`src/rtl/dense_pkg.sv`:
```
// Shared definitions for the dense-layer requantization stage:
// accumulator width helper, FSM state type and the signed saturation function.
package dense_pkg;

    typedef enum logic [1:0] {IDLE, LOAD, EMIT} dense_rq_state_t;

    // Accumulator results are twice as wide as the layer's data words.
    function automatic int acc_w(input int width);
        return 2 * width;
    endfunction

    // Clamp a sign-extended value into the signed range of a w-bit word.
    function automatic logic signed [63:0] sat_signed(input logic signed [63:0] v,
                                                      input int unsigned w);
        logic signed [63:0] hi;
        logic signed [63:0] lo;
        hi = (64'sd1 <<< (w - 1)) - 64'sd1;
        lo = -hi - 64'sd1;
        if (v > hi) return hi;
        if (v < lo) return lo;
        return v;
    endfunction

endpackage

```
`src/rtl/requant_lane.sv`:
```
// One requantization lane: bias add, round-half-up shift, optional ReLU and
// saturation of a single accumulator element to WIDTH bits.
// Build option: DENSE_REQUANT_RELU_EN enables the ReLU clamp.
module requant_lane
    import dense_pkg::*;
#(
    parameter int WIDTH = 16,
    parameter int SHIFT = 8
) (
    input  logic signed [2*WIDTH-1:0] acc,
    input  logic signed [WIDTH-1:0]   bias,
    output logic signed [WIDTH-1:0]   res
);

    // Two guard bits keep the bias add and rounding offset from wrapping.
    localparam int T_W = acc_w(WIDTH) + 2;
    // Half an output LSB; evaluates to zero when SHIFT is zero.
    localparam logic signed [T_W-1:0] RND = (T_W'(1) << SHIFT) >> 1;

    logic signed [T_W-1:0] sum;
    logic signed [T_W-1:0] rounded;
    logic signed [T_W-1:0] shifted;
    logic signed [T_W-1:0] clamped;
    logic signed [63:0]    wide;

    // Pure datapath: sum, round, shift, clamp, saturate.
    always_comb begin
        sum     = {{(T_W-2*WIDTH){acc[2*WIDTH-1]}}, acc}
                + {{(T_W-WIDTH){bias[WIDTH-1]}}, bias};
        rounded = sum + RND;
        shifted = rounded >>> SHIFT;
`ifdef DENSE_REQUANT_RELU_EN
        clamped = (shifted < 0) ? '0 : shifted;
`else
        clamped = shifted;
`endif
        wide    = {{(64-T_W){clamped[T_W-1]}}, clamped};
        res     = WIDTH'(sat_signed(wide, WIDTH));
    end

endmodule

```
`src/rtl/dense_requant_stage.sv`:
```
// Captures a B x M accumulator matrix plus per-neuron bias, requantizes it
// and streams one row of M results per beat on a valid/ready interface.
// Build option: DENSE_REQUANT_RELU_EN enables ReLU in every lane.
module dense_requant_stage
    import dense_pkg::*;
#(
    parameter int B     = 2,
    parameter int M     = 3,
    parameter int WIDTH = 16,
    parameter int SHIFT = 8,
    localparam int IDX_W = (B > 1) ? $clog2(B) : 1
) (
    input  logic                                    clk,
    input  logic                                    rst,
    input  logic                                    in_valid,
    output logic                                    in_ready,
    input  logic signed [B-1:0][M-1:0][2*WIDTH-1:0] acc,
    input  logic signed [M-1:0][WIDTH-1:0]          bias,
    output logic                                    out_valid,
    input  logic                                    out_ready,
    output logic signed [M-1:0][WIDTH-1:0]          out_row,
    output logic [IDX_W-1:0]                        out_idx,
    output logic                                    out_last
);

    localparam int ACC_W = acc_w(WIDTH);
    localparam logic [IDX_W-1:0] LAST_ROW = IDX_W'(B - 1);

    dense_rq_state_t                     state_q, state_d;
    logic [IDX_W-1:0]                    row_q, row_d;
    logic [B-1:0][M-1:0][ACC_W-1:0]      acc_q, acc_d;
    logic [M-1:0][WIDTH-1:0]             bias_q, bias_d;
    logic [M-1:0][WIDTH-1:0]             out_row_q, out_row_d;
    logic [IDX_W-1:0]                    sel;
    logic signed [M-1:0][WIDTH-1:0]      lane_res;

    // Row fed to the lanes: row 0 while loading, otherwise the next row so it
    // is ready on the same edge the current row is accepted.
    always_comb begin
        sel = '0;
        if (state_q == EMIT && row_q != LAST_ROW) begin
            sel = row_q + 1'b1;
        end
    end

    for (genvar i = 0; i < M; i++) begin : g_lane
        requant_lane #(
            .WIDTH (WIDTH),
            .SHIFT (SHIFT)
        ) u_lane (
            .acc  (acc_q[sel][i]),
            .bias (bias_q[i]),
            .res  (lane_res[i])
        );
    end

    // Next-state logic for capture, first-row load and row streaming.
    always_comb begin
        state_d   = state_q;
        row_d     = row_q;
        acc_d     = acc_q;
        bias_d    = bias_q;
        out_row_d = out_row_q;
        case (state_q)
            IDLE: begin
                if (in_valid) begin
                    acc_d   = acc;
                    bias_d  = bias;
                    row_d   = '0;
                    state_d = LOAD;
                end
            end
            LOAD: begin
                out_row_d = lane_res;
                row_d     = '0;
                state_d   = EMIT;
            end
            EMIT: begin
                if (out_ready) begin
                    if (row_q == LAST_ROW) begin
                        state_d = IDLE;
                    end else begin
                        row_d     = row_q + 1'b1;
                        out_row_d = lane_res;
                    end
                end
            end
            default: state_d = IDLE;
        endcase
    end

    // State register; reset aborts any matrix in flight and clears buffers.
    always_ff @(posedge clk) begin
        if (rst) begin
            state_q   <= IDLE;
            row_q     <= '0;
            acc_q     <= '0;
            bias_q    <= '0;
            out_row_q <= '0;
        end else begin
            state_q   <= state_d;
            row_q     <= row_d;
            acc_q     <= acc_d;
            bias_q    <= bias_d;
            out_row_q <= out_row_d;
        end
    end

    // Handshake outputs decode directly from registered state.
    always_comb begin
        in_ready  = (state_q == IDLE);
        out_valid = (state_q == EMIT);
        out_last  = (state_q == EMIT) && (row_q == LAST_ROW);
        out_idx   = row_q;
        out_row   = out_row_q;
    end

endmodule
```
`config.mk`:
```
export PLATFORM = ihp-sg13g2
export DESIGN_NAME = dense_requant_stage
export DESIGN_NICKNAME = d
export VERILOG_FILES = /design/src/rtl/dense_pkg.sv /design/src/rtl/requant_lane.sv /design/src/rtl/dense_requant_stage.sv
export SDC_FILE = /design/constraint.sdc
export NUM_CORES = 1
export LEC_CHECK = 0
export ABC_AREA = 1
export BUFFER_PORTS_ARGS = -buffer_cell sg13g2_buf_1
export CORE_MARGIN = 22
export CORE_UTILIZATION = 55
export CTS_CLUSTER_SIZE = 8
export DETAILED_ROUTE_END_ITERATION = 6
export MAX_ROUTING_LAYER = Metal4
export PLACE_DENSITY = 0.85
export RECOVER_POWER = 100
export SLEW_MARGIN = 10
export SYNTH_ARGS = -nofsm -noshare
export SYNTH_HDL_FRONTEND = slang
export SYNTH_SLANG_ARGS = --single-unit
```
`constraint.sdc`:
```
create_clock -name clk -period 7.8 [get_ports clk]
set_clock_uncertainty 0.1 [all_clocks]
set_input_delay 1.17 -clock clk [delete_from_list [all_inputs] [get_ports clk]]
set_output_delay 1.17 -clock clk [all_outputs]
set_load 0.03 [all_outputs]
```
==> metrics.txt <==
Worst Path Arrival=between 4 and 5 ns; H-tree Lvls=3; Period Utilization, post-route=57.01%; P_int=3285 uW; placed instance count=2992; register area=14260 um2; area of the multi-input gates=approximately 15000 um2; Synth Register Bits=291; PostCTS Resize Cnt=0; DP HPWL=57180 um; CTS root buf=buf_8; GRT Resource Usage Total=14.46%; TritonRoute pass-1 iters=5; status=completed; reported net switching power=just under 1000 uW; Yosys top cell area share=43.06%; Pwr Total=4249 uW; TritonCTS clock tree=built; Metal3 WL=roughly 28000 um; Layout Cells excl Fill=roughly 3k; Fill cells=2971; Comb power frac=17.1%; PwrDens=roughly 110 nW/um2; Top cell by count, worst path=buf_1; DRT Metal2 WL=36510 um; Final Hold Viols=0; GRT Residual Overflow=0; area of placed instances=36630 um2; sw frac=around 23%; critical path endpoint category=flip-flop; Syn Area/Cell=13.94 um2; RR Startpoint=state_q[1]; synth unique cells=32; crit-path max cell delay=roughly 0.34 ns; minimum clock period=4.447 ns; Post-Route WL=~68000 um; first-pass GRT wire length=106200 um; Reg power frac=52.6%; max-fanout violation count=0; initial core utilization=55.91%; area leader, netlist=dfrbpq_1; Crit Path Class=flip-flop to flip-flop; Clock power frac=30.3%; Worst slew margin=78.80%; Startpoint Class=flip-flop; num rows=64; die height=289.4 um; DR top layer=Metal4; CORE AREA=about 59000 um2; vias in the first global route=around 17k; Area growth syn-to-layout=16.62%; Max Cap Viol=0; CTS clk-pin slew, worst paths=0.03 ns; DR vias/cell=between 5 and 6; Longest Clk Path Bufs=3; Die Width=289.4 um; IO Count=296; DR vias=16.78k; fin area=~39000 um2; Sink Count=291; Max Fclk=224.9 MHz; Max Slew Vio Count=0; peak supply drop=2.912 mV; share of cells above drive strength 1=6.246%; Post-Synthesis Cells=2375; Final setup viols=0; Hold-fix buffers, CTS=0; Cell Area, Synth=33110 um2; Critical Path RT=7.88 ns; I/O Buffers=295; total negative slack=0 ns; largest net degree at the start of global routing=9; Slowest cell on crit path=a21oi_1; Hold Crit Start=acc_q[71]; synth top area cells=dfrbpq_1 43%, o21ai_1 11%, a21oi_1 8.9%; Seq/Total Area, Yosys=43.06%; Post-route DRC=0; leakage power=around 1.5 uW; Hold/Removal Path Class=flip-flop to flip-flop; RSZ-0062 raised after global routing=no; Worst-Margin Slew=0.5315 ns; WL Metal4=around 3500 um; Worst-Skew Late Latency=0.31 ns; tap cell count=0; wire length per cell=22.30 um; NumNets Final=3284; Setup crit start=state_q[1]; total CTS buffers=46; post-CTS setup buffer count=0; YS warnings=1; full die area=about 84000 um2; 1st-iter DRT viols=906; RePlAce Congestion=~0.70; initial antenna violation count=3; Crit Path Max Fanout=8; Detail Route Antenna Nets=0
==> power groups by stage <==
| stage | registers, uW | logic (uW) | clock network, uW |
|---|---|---|---|
| floorplan | 2260 | 570 | 0 |
| global placement | 2250 | 694 | 0 |
| detailed placement | 2250 | 722 | 0 |
| CTS | 2230 | 727 | 1300 |
| global route | 2240 | 817 | 1350 |
| finish | 2230 | 728 | 1290 |
==> final timing paths <==
check                end  slack, ns  cells past startpoint
max reg2reg  out_row[39]       3.35                     30
min            acc_q[71]       0.19                      2
max          out_row[39]       3.35                     30
min reg2reg    acc_q[71]       0.19                      2
==> cell type report <==
type                            instances  area share [%]
Inverter                              365           5.249
Clock buffer                           50           5.366
Timing Repair Buffer                  464           8.721
Antenna cell                            1         0.01410
Sequential cell                       291           36.92
Tie cell                              291           5.470
Multi-Input combinational cell       1581           38.26
==> synth_stat cells <==
cell type	instances
a21o_1	1
a21oi_1	325
a21oi_2	33
a22oi_1	9
and2_1	28
buf_1	95
buf_16	16
buf_2	2
buf_4	4
buf_8	19
dfrbpq_1	291
dlygate4sd2_1	1
inv_1	347
inv_2	16
inv_4	2
nand2_1	278
nand2_2	96
nand2b_1	8
nand2b_2	2
nand3_1	61
nand3b_1	3
nand4_1	4
nor2_1	144
nor2_2	9
nor2b_1	8
nor3_1	7
nor3_2	1
o21ai_1	405
or2_2	1
tiehi	1
xnor2_1	139
xor2_1	19
==> flip-flops by register name, indices dropped and copies added, names as in the netlist <==
name / count
out_row: 48
state_q: 2
bias_q: 48
acc_q: 192
out_idx: 1
==> placed cells by master (no fill, tap or decap) <==
cell / count
nor2b_1: 8
a22oi_1: 9
nand2_1: 285
nand4_1: 4
nor2_1: 146
nand2b_1: 8
xnor2_1: 139
o21ai_1: 405
inv_4: 2
inv_2: 16
and2_1: 28
dfrbpq_1: 291
nor2_2: 7
nand3b_1: 3
nor3_1: 7
nand2_2: 89
or2_2: 1
antennanp: 1
nor3_2: 1
buf_16: 41
inv_1: 347
a21oi_1: 336
a21oi_2: 22
nand3_1: 61
tiehi: 291
a21o_1: 1
nand2b_2: 2
buf_8: 9
buf_1: 464
xor2_1: 19
==> cell families after synthesis <==
| kind of cell | share of synthesized area, % |
|---|---|
| compound gates | 21.78 |
| buf+inv | 12.02 |
| other cells | 0.02192 |
| xor+xnor | 6.927 |
| flops | 43.06 |
| simple gates | 16.19 |
==> through the flow <==
step	hold slack, ns	util, %	setup WS, ns
floorplan	0.1652	-	4.740
global placement	0.1769	61.85	3.889
detailed placement	0.1804	61.85	3.657
CTS	0.1882	65.35	3.631
global route	0.1999	65.20	2.876
finish	0.1870	65.20	3.353
==> critical path, delay by kind of cell, from the launching register on <==
family,cells,cell delay [ns]
DFF,1,0.24
xor gates and xnor gates,2,0.22
and+or+nand+nor,12,1.16
buffers and inverters,13,1.93
AOI/OAI and AO/OA,3,0.63
==> layer usage <==
metal   vias to the layer above  GRT usage, %
Metal1                     8894             -
Metal2                     7426         26.71
Metal3                      457         15.54
Metal4                        0        0.8355
Metal5                        -             -
Power figures use the tool's default switching activity.
